The PDK used here is ASAP7 with modified .lib files: the timing, capacitance and power values were changed, while the .lef, .gds and wire RC files are unchanged. All results below are for the modified .lib, and differ from what the original PDK gives.

$ cat src/rtl/ntt_bf_sched.sv
// Stage scheduler for one pipelined NTT/INTT butterfly: walks every radix-2 stage,
// issues RAM/ROM read addresses one pair per cycle and replays them as in-place writes.
module ntt_bf_sched #(
    parameter int N      = 256,
    parameter int LOGN   = 8,
    parameter int BF_LAT = 14,
    parameter int RD_LAT = 1
) (
    input  logic            clk,
    input  logic            rst,
    input  logic            start,
    input  logic            mode,
    output logic            busy,
    output logic            done,
    output logic            rd_en,
    output logic [LOGN-1:0] rd_addr0,
    output logic [LOGN-1:0] rd_addr1,
    output logic [LOGN-1:0] tw_addr,
    output logic            bf_sel,
    output logic            wr_en,
    output logic [LOGN-1:0] wr_addr0,
    output logic [LOGN-1:0] wr_addr1
);

    localparam int DLAT = RD_LAT + BF_LAT;
    localparam int DCW  = $clog2(DLAT + 1);
    localparam logic [LOGN-1:0] HALF       = LOGN'(N / 2);
    localparam logic [LOGN-1:0] LAST_PAIR  = LOGN'(N / 2 - 1);
    localparam logic [LOGN-1:0] K_LAST     = LOGN'(N - 1);
    localparam logic [DCW-1:0]  DRAIN_LAST = DCW'(DLAT - 1);

    typedef enum logic [1:0] {IDLE, ISSUE, DRAIN, FIN} state_t;

    state_t          state, state_nxt;
    logic            mode_q;
    logic [LOGN-1:0] len, base, off, k, issue_cnt;
    logic [DCW-1:0]  drain_cnt;
    logic            pair_last, group_last, drain_last, stage_last;

    logic [DLAT-1:0] v_pipe;
    logic [LOGN-1:0] a0_pipe [DLAT];
    logic [LOGN-1:0] a1_pipe [DLAT];

    always_comb begin
        pair_last  = (issue_cnt == LAST_PAIR);
        group_last = (off == len - LOGN'(1));
        drain_last = (drain_cnt == DRAIN_LAST);
        stage_last = mode_q ? (len == LOGN'(1)) : (len == HALF);
    end

    always_ff @(posedge clk) begin
        if (rst) state <= IDLE;
        else     state <= state_nxt;
    end

    // start is a bare request with no ready: it is honoured only in IDLE and
    // silently dropped in every other state, including FIN.
    always_comb begin
        state_nxt = state;
        busy      = 1'b0;
        done      = 1'b0;
        rd_en     = 1'b0;
        rd_addr0  = '0;
        rd_addr1  = '0;
        tw_addr   = '0;
        bf_sel    = (state != IDLE) ? mode_q : 1'b0;
        case (state)
            IDLE: begin
                if (start) state_nxt = ISSUE;
            end
            ISSUE: begin
                busy     = 1'b1;
                rd_en    = 1'b1;
                rd_addr0 = base + off;
                rd_addr1 = base + off + len;
                tw_addr  = k;
                if (pair_last) state_nxt = DRAIN;
            end
            DRAIN: begin
                busy = 1'b1;
                if (drain_last) state_nxt = stage_last ? FIN : ISSUE;
            end
            FIN: begin
                done      = 1'b1;
                state_nxt = IDLE;
            end
            default: state_nxt = IDLE;
        endcase
    end

    // k runs continuously across stages, so only the in-stage counters rewind.
    always_ff @(posedge clk) begin
        if (rst) begin
            mode_q    <= 1'b0;
            len       <= '0;
            base      <= '0;
            off       <= '0;
            k         <= '0;
            issue_cnt <= '0;
            drain_cnt <= '0;
        end else begin
            case (state)
                IDLE: begin
                    if (start) begin
                        mode_q    <= mode;
                        len       <= mode ? HALF : LOGN'(1);
                        k         <= mode ? LOGN'(1) : K_LAST;
                        base      <= '0;
                        off       <= '0;
                        issue_cnt <= '0;
                        drain_cnt <= '0;
                    end
                end
                ISSUE: begin
                    issue_cnt <= pair_last ? '0 : issue_cnt + LOGN'(1);
                    if (group_last) begin
                        off  <= '0;
                        base <= pair_last ? '0 : base + (len << 1);
                        k    <= mode_q ? k + LOGN'(1) : k - LOGN'(1);
                    end else begin
                        off <= off + LOGN'(1);
                    end
                end
                DRAIN: begin
                    drain_cnt <= drain_last ? '0 : drain_cnt + DCW'(1);
                    if (drain_last && !stage_last)
                        len <= mode_q ? (len >> 1) : (len << 1);
                end
                default: ;
            endcase
        end
    end

    always_ff @(posedge clk) begin
        if (rst) begin
            v_pipe <= '0;
            for (int i = 0; i < DLAT; i++) begin
                a0_pipe[i] <= '0;
                a1_pipe[i] <= '0;
            end
        end else begin
            v_pipe[0]  <= rd_en;
            a0_pipe[0] <= rd_addr0;
            a1_pipe[0] <= rd_addr1;
            for (int i = 1; i < DLAT; i++) begin
                v_pipe[i]  <= v_pipe[i-1];
                a0_pipe[i] <= a0_pipe[i-1];
                a1_pipe[i] <= a1_pipe[i-1];
            end
        end
    end

    assign wr_en    = v_pipe[DLAT-1];
    assign wr_addr0 = a0_pipe[DLAT-1];
    assign wr_addr1 = a1_pipe[DLAT-1];

endmodule

$ cat config.mk
export PLATFORM = asap7
export DESIGN_NAME = ntt_bf_sched
export DESIGN_NICKNAME = d
export VERILOG_FILES = /design/src/rtl/ntt_bf_sched.sv
export SDC_FILE = /design/constraint.sdc
export NUM_CORES = 1
export LEC_CHECK = 0
export ABC_CLOCK_PERIOD_IN_PS = 290
export BC_NLDM_LIB_FILES = /design/modified/asap7sc7p5t_AO_RVT_FF_nldm_211120.lib /design/modified/asap7sc7p5t_INVBUF_RVT_FF_nldm_220122.lib /design/modified/asap7sc7p5t_OA_RVT_FF_nldm_211120.lib /design/modified/asap7sc7p5t_SIMPLE_RVT_FF_nldm_211120.lib /design/modified/asap7sc7p5t_SEQ_RVT_FF_nldm_220123.lib
export BUFFER_PORTS_ARGS = -buffer_cell BUFx3_ASAP7_75t_R
export CORE_MARGIN = 1.2
export CORE_UTILIZATION = 55
export CORNER = BC
export CTS_CLUSTER_SIZE = 40
export DETAILED_ROUTE_END_ITERATION = 10
export PLACE_DENSITY = 0.71
export SLEW_MARGIN = 0
export SYNTH_ARGS = -nofsm -noshare
export SYNTH_HDL_FRONTEND = slang
export SYNTH_SLANG_ARGS = --single-unit
$ cat constraint.sdc
# times in ps, capacitances in fF
create_clock -name clk -period 290 [get_ports clk]
set_clock_uncertainty 15 [all_clocks]
set_input_delay 58 -clock clk [delete_from_list [all_inputs] [get_ports clk]]
set_output_delay 58 -clock clk [all_outputs]
set_load 0.5 [all_outputs]
$ cat asap7_excerpts/config.mk
# Excerpt of asap7/config.mk
# A value set with ?= is a default, which the design's own settings replace.
export DONT_USE_CELLS          = *x1p*_ASAP7* *xp*_ASAP7*
export DONT_USE_CELLS          += SDF* ICG*
export IO_PLACER_H             ?= M4
export IO_PLACER_V             ?= M5
export PLACE_DENSITY ?= 0.60
export MIN_ROUTING_LAYER       ?= M2
export MIN_CLK_ROUTING_LAYER   ?= M4
export MAX_ROUTING_LAYER       ?= M7
$ cat asap7_excerpts/tech.lef
# Excerpt of asap7/lef/asap7_tech_1x_201209.lef
LAYER M2
  TYPE ROUTING ;
  DIRECTION HORIZONTAL ;
  WIDTH 0.018 ;
  PITCH 0.045 0.036 ;
END M2
LAYER M3
  TYPE ROUTING ;
  DIRECTION VERTICAL ;
  PITCH 0.036 ;
  WIDTH 0.018 ;
END M3
LAYER M4
  TYPE ROUTING ;
  DIRECTION HORIZONTAL ;
  PITCH 0.048 ;
  WIDTH 0.024 ;
END M4
LAYER M5
  TYPE ROUTING ;
  DIRECTION VERTICAL ;
  PITCH 0.048 ;
  WIDTH 0.024 ;
END M5
LAYER M6
  TYPE ROUTING ;
  DIRECTION HORIZONTAL ;
  PITCH 0.064 ;
  WIDTH 0.032 ;
END M6
LAYER M7
  TYPE ROUTING ;
  DIRECTION VERTICAL ;
  PITCH 0.064 ;
  WIDTH 0.032 ;
  TYPE ROUTING ;
  DIRECTION VERTICAL ;
END M7
# Excerpt of asap7/lef/asap7sc7p5t_28_R_1x_220121a.lef
SITE asap7sc7p5t
  CLASS CORE ;
  SIZE 0.054 BY 0.270 ;
END asap7sc7p5t
$ cat asap7_excerpts/setRC.tcl
# Excerpt of asap7/setRC.tcl
# Resistance in kohm and capacitance in fF, per um of wire. Final timing uses extracted values instead.
set_layer_rc -layer M2 -resistance 4.62311E-02 -capacitance 1.84542E-01
set_layer_rc -layer M3 -resistance 3.63251E-02 -capacitance 1.53955E-01
set_layer_rc -layer M4 -resistance 2.03083E-02 -capacitance 1.89434E-01
set_layer_rc -layer M5 -resistance 1.93005E-02 -capacitance 1.71593E-01
set_layer_rc -layer M6 -resistance 1.18619E-02 -capacitance 1.76146E-01
set_layer_rc -layer M7 -resistance 1.25311E-02 -capacitance 1.47030E-01
set_wire_rc -signal -resistance 3.23151E-02 -capacitance 1.73323E-01
set_wire_rc -clock -resistance 5.13971E-02 -capacitance 1.44549E-01
$ cat asap7_excerpts/modified/cells.lib
/* Modified .lib (not the original ASAP7 values) */
/* Excerpt of the modified library that the flow read. Cells: for some kinds of gate, the type with
   the most instances after synthesis of run 1. It also covers part of the worst setup path after
   synthesis of run 1. Some of that path's arcs have their delay table, with only the index points
   near the path's slews and loads. Of an arc's conditions, only those that set its delay on the
   path are kept. The other tables are samples, cut to their first index points. Units and nominal
   conditions, the same in each file, are given once. Everything else is left out. */
/* /design/modified/asap7sc7p5t_AO_RVT_FF_nldm_211120.lib (modified) */
library (asap7sc7p5t_AO_RVT_FF_nldm_211120) {
  delay_model : table_lookup;
  capacitive_load_unit (1,ff);
  leakage_power_unit : "1pW";
  time_unit : "1ps";
  voltage_unit : "1V";
  input_threshold_pct_fall : 50;
  input_threshold_pct_rise : 50;
  nom_voltage : 0.77;
  output_threshold_pct_fall : 50;
  output_threshold_pct_rise : 50;
  slew_lower_threshold_pct_fall : 10;
  slew_lower_threshold_pct_rise : 10;
  slew_upper_threshold_pct_fall : 90;
  slew_upper_threshold_pct_rise : 90;
  lu_table_template (delay_template_7x7_x1) {
    variable_1 : input_net_transition;
    variable_2 : total_output_net_capacitance;
  }
  cell (AO21x1_ASAP7_75t_R) {
    area : 0.08748;
    leakage_power () {
      value : 75.4539;
    }
    pin (Y) {
      direction : output;
      function : "(A1 * A2) + (B)";
      max_capacitance : 46.08;
      timing () {
        related_pin : "A1";
        timing_sense : positive_unate;
        timing_type : combinational;
        cell_fall (delay_template_7x7_x1) {
          index_1 ("5, 10, 20");
          index_2 ("0.72, 1.44, 2.88");
          values ( \
            "11.2631, 12.9885, 15.977", \
            "12.4422, 14.1665, 17.159", \
            "14.7145, 16.4529, 19.451" \
          );
        }
      }
    }
    pin (A1) {
      direction : input;
      capacitance : 0.861811;
    }
    pin (A2) {
      direction : input;
      capacitance : 0.8815;
    }
    pin (B) {
      direction : input;
      capacitance : 0.881904;
    }
  }
}
/* /design/modified/asap7sc7p5t_INVBUF_RVT_FF_nldm_220122.lib (modified) */
library (asap7sc7p5t_INVBUF_RVT_FF_nldm_211120) {
  lu_table_template (delay_template_7x7_x1) {
    variable_1 : input_net_transition;
    variable_2 : total_output_net_capacitance;
  }
  power_lut_template (power_template_7x7_x1) {
    variable_1 : input_transition_time;
    variable_2 : total_output_net_capacitance;
  }
  cell (BUFx2_ASAP7_75t_R) {
    area : 0.0729;
    leakage_power () {
      value : 39.1404;
    }
    pin (Y) {
      direction : output;
      function : "A";
      max_capacitance : 92.16;
      timing () {
        related_pin : "A";
        timing_sense : positive_unate;
        timing_type : combinational;
        cell_rise (delay_template_7x7_x1) {
          index_1 ("5, 10, 20, 40");
          index_2 ("5.76, 11.52, 23.04");
          values ( \
            "14.2427, 19.9851, 31.2737", \
            "15.3813, 21.1226, 32.4082", \
            "17.3851, 23.1257, 34.4192", \
            "20.1951, 25.9904, 37.2889" \
          );
        }
      }
      internal_power () {
        related_pin : "A";
        rise_power (power_template_7x7_x1) {
          index_1 ("5, 10, 20");
          index_2 ("1.44, 2.88");
          values ( \
            "0.229813, 0.240301", \
            "0.222934, 0.232066", \
            "0.217094, 0.223474" \
          );
        }
      }
    }
    pin (A) {
      direction : input;
      capacitance : 0.727073;
    }
  }
  cell (INVx1_ASAP7_75t_R) {
    area : 0.04374;
    leakage_power () {
      value : 27.0714;
    }
    pin (Y) {
      direction : output;
      function : "!A";
      max_capacitance : 46.08;
      timing () {
        related_pin : "A";
        timing_sense : negative_unate;
        timing_type : combinational;
        cell_fall (delay_template_7x7_x1) {
          index_1 ("20, 40");
          index_2 ("0.72, 1.44, 2.88");
          values ( \
            "4.09277, 5.58811, 7.8974", \
            "5.14306, 7.15919, 10.2819" \
          );
        }
      }
    }
    pin (A) {
      direction : input;
      capacitance : 0.991388;
    }
  }
}
/* /design/modified/asap7sc7p5t_OA_RVT_FF_nldm_211120.lib (modified) */
library (asap7sc7p5t_OA_RVT_FF_nldm_211120) {
  lu_table_template (delay_template_7x7_x1) {
    variable_1 : input_net_transition;
    variable_2 : total_output_net_capacitance;
  }
  cell (OA21x2_ASAP7_75t_R) {
    area : 0.10206;
    leakage_power () {
      value : 56.8286;
    }
    pin (Y) {
      direction : output;
      function : "(A1 * B) + (A2 * B)";
      max_capacitance : 92.16;
      timing () {
        related_pin : "A2";
        timing_sense : positive_unate;
        timing_type : combinational;
        cell_fall (delay_template_7x7_x1) {
          index_1 ("5, 10");
          index_2 ("1.44, 2.88");
          values ( \
            "13.8505, 15.8882", \
            "14.9961, 16.992" \
          );
        }
      }
    }
    pin (A1) {
      direction : input;
      capacitance : 0.630724;
    }
    pin (A2) {
      direction : input;
      capacitance : 0.66146;
    }
    pin (B) {
      direction : input;
      capacitance : 0.649047;
    }
  }
}
/* /design/modified/asap7sc7p5t_SIMPLE_RVT_FF_nldm_211120.lib (modified) */
library (asap7sc7p5t_SIMPLE_RVT_FF_nldm_250407) {
  lu_table_template (delay_template_7x7) {
    variable_1 : input_net_transition;
    variable_2 : total_output_net_capacitance;
  }
  power_lut_template (power_template_7x7) {
    variable_1 : input_transition_time;
    variable_2 : total_output_net_capacitance;
  }
  cell (AND3x1_ASAP7_75t_R) {
    area : 0.08748;
    cell_leakage_power : 39.3342;
    leakage_power () {
      value : 39.3342;
    }
    pin (Y) {
      direction : output;
      function : "(A * B * C)";
      max_capacitance : 46.08;
      timing () {
        related_pin : "A";
        timing_sense : positive_unate;
        timing_type : combinational;
        cell_rise (delay_template_7x7) {
          index_1 ("5, 10, 20");
          index_2 ("0.72, 1.44");
          values ( \
            "10.4224, 12.1163", \
            "11.2533, 12.9377", \
            "12.9003, 14.5936" \
          );
        }
      }
    }
    pin (A) {
      direction : input;
      capacitance : 0.744787;
    }
    pin (B) {
      direction : input;
      capacitance : 0.69819;
    }
    pin (C) {
      direction : input;
      capacitance : 0.735775;
    }
  }
  cell (FAx1_ASAP7_75t_R) {
    area : 0.20412;
    cell_leakage_power : 74.1693;
    leakage_power () {
      value : 74.1693;
    }
    pin (CON) {
      direction : output;
      function : "(!A * !B) + (!A * !CI) + (!B * !CI)";
      max_capacitance : 46.08;
    }
    pin (SN) {
      direction : output;
      function : "(A * B * !CI) + (A * !B * CI) + (!A * B * CI) + (!A * !B * !CI)";
      max_capacitance : 46.08;
    }
    pin (A) {
      direction : input;
      capacitance : 1.90025;
    }
    pin (B) {
      direction : input;
      capacitance : 2.08504;
    }
    pin (CI) {
      direction : input;
      capacitance : 1.5357;
    }
  }
  cell (MAJx2_ASAP7_75t_R) {
    area : 0.13122;
    pin (Y) {
      direction : output;
      function : "(A * B) + (A * C) + (B * C)";
      max_capacitance : 92.16;
      timing () {
        related_pin : "B";
        timing_sense : positive_unate;
        timing_type : combinational;
        when : "(A * !C)";
        cell_fall (delay_template_7x7) {
          index_1 ("5, 10, 20");
          index_2 ("1.44, 2.88, 5.76");
          values ( \
            "11.9852, 13.4628, 15.8975", \
            "12.7455, 14.2152, 16.6531", \
            "14.4411, 15.9075, 18.342" \
          );
        }
      }
    }
    pin (A) {
      direction : input;
      capacitance : 0.613883;
    }
    pin (B) {
      direction : input;
      capacitance : 1.16315;
    }
    pin (C) {
      direction : input;
      capacitance : 1.00167;
    }
  }
  cell (NAND2x1_ASAP7_75t_R) {
    area : 0.08748;
    cell_leakage_power : 49.6555;
    leakage_power () {
      value : 49.6555;
    }
    pin (Y) {
      direction : output;
      function : "(!A) + (!B)";
      max_capacitance : 46.08;
      timing () {
        related_pin : "A";
        timing_sense : negative_unate;
        timing_type : combinational;
        cell_rise (delay_template_7x7) {
          index_1 ("5, 10, 20");
          index_2 ("0.72, 1.44, 2.88");
          values ( \
            "6.5917, 8.29362, 11.6019", \
            "7.98488, 9.69697, 13.0278", \
            "10.4502, 12.4873, 15.9494" \
          );
        }
      }
    }
    pin (A) {
      direction : input;
      capacitance : 1.53215;
    }
    pin (B) {
      direction : input;
      capacitance : 1.53438;
    }
  }
  cell (NOR2x1_ASAP7_75t_R) {
    area : 0.08748;
    cell_leakage_power : 37.6158;
    leakage_power () {
      value : 37.6158;
    }
    pin (Y) {
      direction : output;
      function : "(!A * !B)";
      max_capacitance : 46.08;
      timing () {
        related_pin : "A";
        timing_sense : negative_unate;
        timing_type : combinational;
        cell_rise (delay_template_7x7) {
          index_1 ("5, 10, 20");
          index_2 ("0.72, 1.44");
          values ( \
            "5.35426, 6.84497", \
            "6.316, 7.85429", \
            "7.55503, 9.38909" \
          );
        }
      }
      internal_power () {
        related_pin : "B";
        rise_power (power_template_7x7) {
          index_1 ("5, 10, 20");
          index_2 ("0.72, 1.44");
          values ( \
            "0.833371, 0.85263", \
            "0.811958, 0.82793", \
            "0.808175, 0.816278" \
          );
        }
      }
    }
    pin (A) {
      direction : input;
      capacitance : 1.45985;
    }
    pin (B) {
      direction : input;
      capacitance : 1.47961;
    }
  }
  cell (OR3x1_ASAP7_75t_R) {
    area : 0.08748;
    cell_leakage_power : 32.0349;
    leakage_power () {
      value : 32.0349;
    }
    pin (Y) {
      direction : output;
      function : "(A) + (B) + (C)";
      max_capacitance : 46.08;
      timing () {
        related_pin : "A";
        timing_sense : positive_unate;
        timing_type : combinational;
        cell_rise (delay_template_7x7) {
          index_1 ("5, 10");
          index_2 ("0.72, 1.44");
          values ( \
            "6.69031, 8.08429", \
            "7.63277, 9.02852" \
          );
        }
      }
    }
    pin (A) {
      direction : input;
      capacitance : 0.692917;
    }
    pin (B) {
      direction : input;
      capacitance : 0.649978;
    }
    pin (C) {
      direction : input;
      capacitance : 0.685044;
    }
  }
  cell (XNOR2x2_ASAP7_75t_R) {
    area : 0.16038;
    cell_leakage_power : 120.405;
    leakage_power () {
      value : 120.405;
    }
    pin (Y) {
      direction : output;
      function : "(A * B) + (!A * !B)";
      max_capacitance : 92.16;
      timing () {
        related_pin : "A";
        timing_sense : non_unate;
        timing_type : combinational;
        cell_rise (delay_template_7x7) {
          index_1 ("5, 10, 20");
          index_2 ("1.44, 2.88, 5.76");
          values ( \
            "15.3441, 17.022, 20.0344", \
            "16.1991, 17.881, 20.8903", \
            "17.6955, 19.3753, 22.3924" \
          );
        }
      }
    }
    pin (A) {
      direction : input;
      capacitance : 1.36362;
    }
    pin (B) {
      direction : input;
      capacitance : 1.27807;
    }
  }
}
/* /design/modified/asap7sc7p5t_SEQ_RVT_FF_nldm_220123.lib (modified) */
library (asap7sc7p5t_SEQ_RVT_FF_nldm_220123) {
  lu_table_template (delay_template_7x7) {
    variable_1 : input_net_transition;
    variable_2 : total_output_net_capacitance;
  }
  power_lut_template (passive_power_template_7x1) {
    variable_1 : input_transition_time;
  }
  cell (DFFHQNx1_ASAP7_75t_R) {
    area : 0.2916;
    leakage_power () {
      value : 96.4467;
    }
    pin (QN) {
      direction : output;
      function : "IQN";
      max_capacitance : 46.08;
      timing () {
        related_pin : "CLK";
        timing_sense : non_unate;
        timing_type : rising_edge;
        cell_rise (delay_template_7x7) {
          index_1 ("5, 10");
          index_2 ("0.72, 1.44, 2.88, 5.76");
          values ( \
            "25.9913, 28.5564, 32.7503, 39.7701", \
            "27.2024, 29.7369, 33.9356, 40.9712" \
          );
        }
      }
    }
    pin (CLK) {
      direction : input;
      capacitance : 0.579431;
      internal_power () {
        when : "(!D * !QN)";
        fall_power (passive_power_template_7x1) {
          index_1 ("5, 10");
          values ( \
            "0.832129, 0.825412" \
          );
        }
      }
    }
    pin (D) {
      direction : input;
      capacitance : 0.689698;
    }
    ff (IQN,IQNN) {
      clocked_on : "CLK";
      next_state : "!D";
    }
  }
}
(results with the modified .lib)
==> The excerpt's cells in the synthesized netlist of run 1 <==
{ "synth_cells_by_type": {"columns": ["cell", "n", "area_um2"], "rows": [
  ["DFFHQNx1", 301, 87.772],
  ["NOR2x1", 274, 23.970],
  ["BUFx2", 66, 4.811],
  ["INVx1", 63, 2.756],
  ["NAND2x1", 26, 2.274],
  ["OA21x2", 25, 2.552],
  ["AND3x1", 25, 2.187],
  ["AO21x1", 25, 2.187],
  ["XNOR2x2", 20, 3.208],
  ["OR3x1", 20, 1.750],
  ["FAx1", 12, 2.449],
  ["MAJx2", 10, 1.312],
  ["types not in the excerpt (28)", 168, 20.164],
  ["all cells", 1035, 157.391]
]} }

==> Slew, load and delay along the worst setup path after synthesis of run 1 <==
OpenSTA, ideal clock, no wires.
{ "synth_path_start": {"path_type": "flip-flop to output port", "launch_clk_at_ps": 0.0} }
{ "synth_arcs": {"columns": ["cell", "arc", "edge_in_out", "input_transition_ps", "fanout", "load_cap_fF", "arc_delay_ps"], "rows": [
  ["DFFHQNx1", "CLK to QN", "rise to rise", 0.0, 3, 1.79, 28.4],
  ["BUFx2", "A to Y", "rise to rise", 15.0, 10, 10.66, 21.3],
  ["INVx1", "A to Y", "rise to fall", 25.4, 1, 2.09, 7.1],
  ["FAx1", "B to SN", "fall to fall", 8.8, 3, 5.00, 46.5],
  ["FAx1", "B to CON", "fall to rise", 42.4, 2, 2.52, 20.7],
  ["INVx1", "A to Y", "rise to fall", 28.2, 1, 1.16, 5.6],
  ["MAJx2", "B to Y", "fall to fall", 6.8, 1, 1.00, 11.8],
  ["MAJx2", "C to Y", "fall to fall", 4.5, 2, 2.37, 12.2],
  ["MAJx2", "C to Y", "fall to fall", 6.5, 2, 2.10, 12.2],
  ["AO21x1", "A1 to Y", "fall to fall", 6.2, 2, 1.32, 13.0],
  ["OA21x2", "A2 to Y", "fall to fall", 7.9, 1, 0.50, 13.2]
]} }
{ "synth_capture": {"t_arrival_ps": 192.0, "required_ps": 217.0, "setup_slack_ps": 25.0} }

(results with the modified .lib)
==> results_dict.tcl, run 1 <==
set metrics [dict create \
    synthToLayoutAreaGrowth_pct 7.49 \
    max-vdd-ir-drop_mv 6.63 \
    worstMarginPinSlew_ps 210 \
    io_pins 49 \
    violations "setup timing" \
    cts_tree "built" \
    path_clk_slew_ps 10 \
    drive_above_1_share 0.249 \
    ys_top_cells_by_count "DFFHQNx1, NOR2x1, BUFx2" \
    ys_top_cells_by_area "DFFHQNx1, NOR2x1, BUFx2" \
    rsz0062_at_grt "true" \
    layout_min_cycle_time_ps 312 \
    grt_use_m3 0.138 \
    synth_cell_types 40 \
    synth_area_um2 157 \
    p_total_w 0.00365 \
    hold_violations 0 \
    leakagePower_nw 61.9 \
    place_ws_ps 30.6 \
    cts-htree-levels 1 \
    nFillCells 1394 \
    synthFlopType "DFFHQNx1" \
    clock_sinks 301 \
    avgSynthCellArea_um2 0.152 \
    numCtsBuffers 28 \
    worstSkewPairLatency_ps 58 \
    yosys.area.top_type "DFFHQNx1" \
    ys_ff_latch 301 \
    maxCapViolCount 0 \
    ys_async_sr_fraction 0 \
    die_h_um 19.3 \
    remaining_drc_errors 0 \
    dp_hpwl_um 1340 \
    detail-route-antenna-nets 0 \
    yosysMostFrequentCell "DFFHQNx1" \
    place_congestion 0.561 \
    finalMaxSlewViolations 0 \
    grt_start_max_net_pins 61 \
    m4_usage 0.0204 \
    fin_util 0.600 \
    worst-endpoint-arrival_ps 239 \
    critPathKind "flip-flop to output pin" \
    wirelength_um 2060 \
    rows 62 \
    worst_slew_margin_rel 0.344 \
    synth_top_area_frac 0.558 \
    io_buffers 48 \
    die_area_um2 373 \
    core_um2 282 \
    drt_iter0_drc 242 \
    grt_first_pass_wirelength_um 3440 \
    min_path_type "input port to flip-flop" \
    clk_path_buf_depth 3 \
    netlist_instances 1035 \
    diodes 0 \
    timing.final.crit_share 1.08 \
    status "finished, violations left" \
    routedWlPerCell_um 1.71 \
    grt_busiest_layer "M2" \
    max_freq_mhz 3200 \
    cts_root_buf "BUFx4" \
    nNetsFinal 1083 \
    power.density_mw_per_mm2 21600 \
    crit_fanout 7 \
    finalWorstSetupSlack_ps -22.2 \
    overflow 0 \
    synth_warnings 3 \
    setup_tns_ps -68.5 \
    via_per_inst 6.50 \
    crit_path_start_kind "flip-flop" \
    first_global_vias 7410 \
    firstDrtPassIters 4 \
    crit_required_ps 217 \
    die_w_um 19.3 \
    track_usage 0.0689 \
    initial_core_util 0.558 \
    setup_viol 4 \
    fin_hold_ws_ps 6.21 \
    via_count 7850 \
    m2_usage 0.163 \
    yosysSeqAreaShare 0.558 \
    syn_nets 1051 \
    end_kind "output pin" \
]
-- flip-flops by register name, summed over array words and instances (netlist names) --
register and cells:
v_pipe 15, issue_cnt 8, off 8, len 8
a0_pipe 120, drain_cnt 4, k 8, state 2
mode_q 1, base 7, a1_pipe 120
-- cells in the final DEF (no fill, tap or decap), drive strengths merged --
cell type,Yosys,layout
AO21,26,26
OA21,25,25
AND5,5,5
NOR3,4,4
XOR2,8,8
OA221,1,1
MAJ,10,10
AND3,25,25
AOI211,13,13
AOI22,1,1
FA,12,12
NAND2,27,27
INV,64,65
AND2,19,19
NOR2,274,274
OR5,2,2
CKINVDC,0,1
OA222,1,1
XNOR2,22,22
OA211,22,22
AO222,1,1
OR2,12,12
OR3,20,20
NAND3,2,2
AO221,1,1
DFFHQN,301,301
BUF,87,133
OR4,9,9
OAI21,9,9
AO32,4,4
OA22,2,2
AOI21,17,17
AND4,9,9
-- layer usage --
layer / routed length [um] / vias up
M7: 0 / -
M2: 825 / 4213
M5: 57 / 0
M3: 978 / 281
M4: 199 / 55
M1: - / 3301
M6: 0 / 0
-- power by group --
| part | total (W) | switching (W) | leakage [nW] | internal, W |
|---|---|---|---|---|
| clock network | 0.00114 | 0.000556 | 2.61 | 0.000583 |
| logic | 0.000598 | 0.000335 | 27.4 | 0.000262 |
| registers | 0.00191 | 0.0000541 | 31.9 | 0.00186 |
| total | 0.00365 | 0.000945 | 61.9 | 0.00270 |
-- worst paths after layout --
| kind | endpoint | from | depth (start not counted) | slack (ps) |
|---|---|---|---|---|
| setup / recovery | rd_addr1[7] | off[1]$_SDFFE_PP0P_ | 9 | -22 |
| hold / removal | state[0]$_SDFFE_PP0P_ | rst | 2 | 6 |
| setup reg to reg | k[2]$_SDFFE_PP0P_ | len[1]$_SDFFE_PP0P_ | 8 | 47 |
| hold reg to reg | a0_pipe[0][20]$_SDFF_PP0_ | a0_pipe[0][12]$_SDFF_PP0_ | 1 | 6 |
-- per-stage QoR --
step,instance area (um^2),std cells
after floorplan,157,1035
after global placement,161,1147
after detailed placement,161,1147
after CTS,169,1206
after global routing,169,1207
final,169,1207
-- worst max-delay path, stage by stage, from the launching register on --
cell      delay, ps
DFFHQNx2         39
BUFx3            13
OA222x2          17
OR3x1            17
AO21x1           12
OA211x2          29
OA21x2           17
AO21x1           14
OA21x2           14
BUFx3             9
-- cell type report --
cell class                      instances  area [um^2]  share of cell area
Sequential cell                       301         87.9               0.519
Multi-Input combinational cell        583         59.8               0.354
Timing Repair Buffer                   89         8.05              0.0476
Clock buffer                           44         6.58              0.0389
Tap cell                              124         3.62              0.0214
Inverter                               64         2.84              0.0168
Clock inverter                          2        0.394             0.00233
-- what timing repair did --
action / CTS / global route
gates resized for setup: 9 / 1
hold buffers: 0 / 0
setup buffers: 13 / 1
pin swaps: 13 / 3
setup endpoints to repair: 5 / 8
-- cell families (layout without fill, tap and decap cells) --
group | after synthesis | after routing | synth area share
AOI/OAI and AO/OA | 123 | 123 | 0.0912
buffers and inverters | 151 | 199 | 0.0625
DFF | 301 | 301 | 0.558
xor gates and xnor gates | 30 | 30 | 0.0308
adders and majority gates | 22 | 22 | 0.0239
and+or+nand+nor | 408 | 408 | 0.234
Note: power is estimated with default switching activity, not from simulation.
==> run 2: changes to the inputs <==
ABC_AREA = 1   (was unset)
(results with the modified .lib)
==> run 2 against run 1 <==
  * The run still ends with setup timing unresolved
  * Sequential cell count did not move
  * Worst hold slack improved by 0.60 ps
  * Largest cell class unchanged
  * Global-route usage fell by 0.51 points
  * Total power rose by 2.6%
  * Non-clock buffer count fell by 14
  * Via count fell by 3.4%
  * Critical path type unchanged
  * Area after synthesis fell by 1.7%
  * Setup slack improved by 2.3 ps
  * First-iteration DRC count rose by 13%
  * Critical endpoint unchanged
  * Critical path depth rose by 3
  * Register-to-register slack improved by 21 ps
==> results_dict.tcl, run 2 <==
set metrics [dict create \
    m2Wirelength_um 735 \
    p_total_w 0.00374 \
    dp_hpwl_um 1260 \
    worstSkewPairLatency_ps 58 \
    overflow 0 \
    yosysMostFrequentCell "DFFHQNx1" \
    drt_iter0_drc 273 \
    rows 61 \
    dp.cells 1150 \
    io_pins 49 \
    crit_buf_inv 2 \
    critPathKind "flip-flop to output pin" \
    layout_min_cycle_time_ps 310 \
    netlist_instances 1035 \
    final_common_cell "DFFHQNx1" \
    synth_area_um2 155 \
    end_kind "output pin" \
    maxCapViolCount 0 \
    firstDrtPassIters 2 \
    avgSynthCellArea_um2 0.150 \
    multi_input_area_um2 57.2 \
    worst_slew_margin_rel 0.399 \
    layout_common_cells "DFFHQNx1, NOR2x1, INVx1, BUFx3, AND2x2" \
    ys_top_cells_by_count "DFFHQNx1, NOR2x1, INVx1" \
    detail-route-antenna-nets 0 \
    grt_first_pass_wirelength_um 3200 \
    yosys.area.top_type "DFFHQNx1" \
    initial_core_util 0.563 \
    crit_fanout 5 \
    place_congestion 0.518 \
    die_w_um 19.2 \
    worst-endpoint-arrival_ps 237 \
    timing.final.crit_share 1.07 \
    die_area_um2 368 \
    cts_tree "built" \
    top_layer_used "M5" \
    drive_above_1_share 0.224 \
    path_cells "NOR2x1, FAx1, INVx1, AND2x2, OAI21x1, XOR2x2, XOR2x2, AND2x4, OAI21x1, OR2x2, AND2x2, BUFx3" \
    clock_sinks 301 \
    ys_top_cells_by_area "DFFHQNx1, NOR2x1, INVx1" \
    track_usage 0.0638 \
    syn_nets 1051 \
    wirelength_um 1900 \
    wl_m3_um 963 \
    cts_root_buf "BUFx4" \
    finalWorstSetupSlack_ps -20.0 \
    largestRegisters "a0_pipe x120, a1_pipe x120, v_pipe x15" \
    via_count 7584 \
    remaining_drc_errors 0 \
    rsz0062_at_grt "true" \
    place_ws_ps 26.0 \
    leakagePower_nw 62.1 \
    crit_required_ps 217 \
    routedWlPerCell_um 1.56 \
    critPathSlowestCell "DFFHQNx2" \
    io_buffers 48 \
    cts-htree-levels 1 \
    hold_violations 0 \
    clk_path_buf_depth 3 \
    numCtsBuffers 29 \
    finalMaxSlewViolations 0 \
    synth_warnings 3 \
    nNetsFinal 1088 \
    dpl-instance-area_um2 158 \
    min_path_type "flip-flop to flip-flop" \
    max-vdd-ir-drop_mv 10.7 \
    max_freq_mhz 3230 \
    die_h_um 19.2 \
    crit_path_max_incr_delay_ps 37 \
    violations "setup timing" \
    diodes 0 \
    status "finished, violations left" \
    ys_ff_latch 301 \
    ys_async_sr_fraction 0 \
    synth_top_area_frac 0.567 \
    synthFlopType "DFFHQNx1" \
    first_global_vias 7110 \
    cpLargestDelayFamily "simple AND/OR/NAND/NOR gates" \
    yosysSeqAreaShare 0.567 \
    crit_path_start_kind "flip-flop" \
    nFillCells 1382 \
    fin_util 0.607 \
    synthToLayoutAreaGrowth_pct 7.88 \
    core_um2 275 \
    power.density_mw_per_mm2 22400 \
    worstMarginPinSlew_ps 192 \
    setup_viol 4 \
    path_clk_slew_ps 11 \
    via_per_inst 6.25 \
    wl_m4_um 131 \
    final_cell_area_um2 167 \
    stdcell_count 1214 \
    synth_cell_types 34 \
    grt_start_max_net_pins 84 \
    seqCellArea_um2 87.8 \
]
-- run 2: cell types whose count changed after synthesis, sizes merged, moves of 15 or more --
cell	previous run	this run
AND2	19	47
AND3	25	46
BUF	87	69
INV	64	99
OAI21	9	32
OR3	20	4
XNOR2	22	7
XOR2	8	28
-- run 2: final timing paths --
kind                              from                         to  slack (ps)  cells after the start
max                off[1]$_SDFFE_PP0P_                rd_addr1[7]         -20                     12
min          a1_pipe[0][28]$_SDFF_PP0_  a1_pipe[0][36]$_SDFF_PP0_           7                      1
max reg2reg       base[1]$_SDFFE_PP0P_       base[7]$_SDFFE_PP0P_          68                     14
min reg2reg  a1_pipe[0][28]$_SDFF_PP0_  a1_pipe[0][36]$_SDFF_PP0_           7                      1
-- run 2: cells by family (layout without fill, tap and decap cells) --
kind of cell,count (synthesis),after routing,share of synthesized area
buffers and inverters,168,225,0.0641
xor gates and xnor gates,35,35,0.0367
and+or+nand+nor,395,395,0.227
DFF,301,301,0.567
AOI/OAI and AO/OA,120,120,0.0856
adders and majority gates,16,16,0.0192
-- run 2: report_power, final --
part,internal (W),switching [W],total [W]
clock,0.000603,0.000578,0.00118
combinational,0.000291,0.000356,0.000646
sequential,0.00186,0.0000530,0.00191
-- run 2: per-layer routing --
metal,track usage,vias up
M2,0.138,4054
M6,0,0
M4,0.0185,70
M3,0.138,251
M1,-,3209
M7,0,-
M5,0.0148,0
-- run 2: stage by stage --
| stage | TNS (ps) | hold slack [ps] |
|---|---|---|
| floorplan | 0 | 11.1 |
| global placement | 0 | 11.1 |
| detailed placement | 0 | 11.1 |
| CTS | -66.5 | 0.626 |
| global route | -87.4 | 7.27 |
| finish | -57.4 | 6.81 |
-- run 2: worst register-to-register path: stages, from the launching register on --
cell and delay (ps):
DFFHQNx1 33, BUFx3 12, BUFx3 12, OR2x4 15
FAx1 10, FAx1 12, INVx1 6, FAx1 9
INVx1 8, MAJx2 13, FAx1 11, XNOR2x2 22
AND2x2 10, OR4x1 18, OAI22x1 8
-- run 2: final cells by class --
cell class              count  share of cell area
repair buffers             75              0.0409
multi-input cells         566               0.342
flip-flops and latches    301               0.526
clock buffers              44              0.0403
inverters                  99              0.0262
well taps                 122              0.0213
clock inverters             7             0.00280
-- run 2: timing repair --
| item | in CTS | in global routing |
|---|---|---|
| endpoints found under the hold margin | 2 | 1 |
| setup buffers | 8 | 3 |
| gates resized for setup | 5 | 3 |
| hold buffers | 1 | 1 |
| setup endpoints to repair | 5 | 5 |
| pin swaps | 6 | 9 |
==> run 3: changes to the inputs <==
HOLD_SLACK_MARGIN = 10.0   (was unset)
(results with the modified .lib)
==> run 3 against run 2 <==
  * The flow still finishes with violations (setup timing)
  * Critical path depth did not move
  * Worst hold slack improved by 2.0 ps
  * Total power barely moved
  * Wire length rose by 2.5%
  * Setup slack improved by 0.051 ps
  * Global-route usage rose by 0.17 points
  * Combinational power rose by 0.6%
  * Die area did not move
  * Clock power barely moved
  * Highest routed layer unchanged
==> results_dict.tcl, run 3 (synthesis results as in run 2) <==
set metrics [dict create \
    rows 61 \
    worst-endpoint-arrival_ps 237 \
    cts_root_buf "BUFx4" \
    maxCapViolCount 0 \
    m2Wirelength_um 741 \
    die_w_um 19.2 \
    pwr-share-comb 0.174 \
    die_area_um2 368 \
    status "finished, violations left" \
    max-vdd-ir-drop_mv 10.7 \
    finalMaxSlewViolations 0 \
    critPathSlowestCell "DFFHQNx2" \
    crit_path_max_incr_delay_ps 37 \
    fin_util 0.623 \
    max_freq_mhz 3230 \
    power.density_mw_per_mm2 21900 \
    leakagePower_nw 64.9 \
    core_um2 275 \
    cts_tree "built" \
    grt_start_max_net_pins 84 \
    first_global_vias 7454 \
    worstMarginPinSlew_ps 227 \
    dpl-instance-area_um2 158 \
    wirelength_um 1950 \
    final_common_cell "DFFHQNx1" \
    cpLargestDelayFamily "simple AND/OR/NAND/NOR gates" \
    fin_hold_ws_ps 8.78 \
    rsz0062_at_grt "true" \
    worstSkewPairLatency_ps 58 \
    intPower_w 0.00276 \
    finalWorstSetupSlack_ps -19.9 \
    initial_core_util 0.563 \
    diodes 0 \
    wl_m3_um 1010 \
    path_cells "NOR2x1, FAx1, INVx1, AND2x2, OAI21x1, XOR2x2, XOR2x2, AND2x4, OAI21x1, OR2x2, AND2x2, BUFx3" \
    end_kind "output pin" \
    min_path_type "flip-flop to flip-flop" \
    final_cell_area_um2 171 \
    layout_common_cells "DFFHQNx1, NOR2x1, INVx1, BUFx2, BUFx3" \
    timing.final.crit_share 1.07 \
    largestRegisters "a0_pipe x120, a1_pipe x120, v_pipe x15" \
    rrSetupSlack_ps 69 \
    die_h_um 19.2 \
    place_congestion 0.518 \
    worst_slew_margin_rel 0.291 \
    path_clk_slew_ps 11 \
    overflow 0 \
    setup_viol 4 \
    numCtsBuffers 29 \
    track_usage 0.0655 \
    via_count 7848 \
    io_buffers 48 \
    detail-route-antenna-nets 0 \
    drive_above_1_share 0.264 \
    wl_m4_um 130 \
    dp_hpwl_um 1260 \
    cts-htree-levels 1 \
    p_sw_w 0.000988 \
    crit_required_ps 217 \
    clockPowerShare 0.316 \
    via_per_inst 6.16 \
    layout_min_cycle_time_ps 310 \
    firstDrtPassIters 2 \
    hold_violations 0 \
    critPathKind "flip-flop to output pin" \
    remaining_drc_errors 0 \
    grt_first_pass_wirelength_um 3290 \
    crit_path_start_kind "flip-flop" \
    crit_buf_inv 2 \
    seqPwrFrac 0.511 \
    violations "setup timing" \
    drt_iter0_drc 315 \
    io_pins 49 \
    routedWlPerCell_um 1.53 \
    clock_sinks 301 \
    clk_path_buf_depth 3 \
    p_total_w 0.00375 \
    nNetsFinal 1147 \
    swShare 0.264 \
    crit_fanout 5 \
    nFillCells 1390 \
    synthToLayoutAreaGrowth_pct 10.7 \
]
-- run 3: per-layer routing --
metal	vias up	track usage	part of all wire
M1	3327	-	-
M2	4207	0.140	0.38
M3	246	0.144	0.52
M4	68	0.0185	0.067
M5	0	0.0148	0.034
M6	0	0	0
M7	-	0	0
-- run 3: power groups by stage --
stage	clock network [W]	registers, W	logic (W)
4_1_cts	0.00120	0.00191	0.000649
3_5_place_dp	0	0.00197	0.000636
2_1_floorplan	0	0.00195	0.000597
3_3_place_gp	0	0.00197	0.000633
6_report	0.00118	0.00191	0.000650
5_1_grt	0.00125	0.00191	0.000673
-- run 3: repair_timing --
action,in CTS,in global routing
setup endpoints to repair,5,5
hold buffers,61,0
endpoints found under the hold margin,61,0
gates resized for setup,5,3
setup buffers,8,3
pin swaps,6,9
-- run 3: final timing paths --
path,from,end,cells after the start
max,off[1]$_SDFFE_PP0P_,rd_addr1[7],12
min,a1_pipe[0][60]$_SDFF_PP0_,a1_pipe[0][68]$_SDFF_PP0_,1
max reg2reg,base[1]$_SDFFE_PP0P_,base[7]$_SDFFE_PP0P_,14
min reg2reg,a1_pipe[0][60]$_SDFF_PP0_,a1_pipe[0][68]$_SDFF_PP0_,1
-- run 3: layout make-up --
class | instances | area (um^2) | area share
clock inverter | 7 | 0.467 | 0.00272
tap | 122 | 3.56 | 0.0208
sequential | 301 | 87.8 | 0.513
inverter | 99 | 4.37 | 0.0255
timing repair buffer | 134 | 11.1 | 0.0650
multi-input combinational | 566 | 57.2 | 0.334
clock buffer | 44 | 6.72 | 0.0393
-- run 3: metrics by stage --
step                      setup slack, ps  setup TNS [ps]  cells
after floorplan                      48.7               0   1035
after global placement               27.0               0   1150
after detailed placement             26.0               0   1150
after CTS                           -21.1           -66.5   1270
after global routing                -27.0           -87.4   1273
final                               -19.9           -56.5   1273
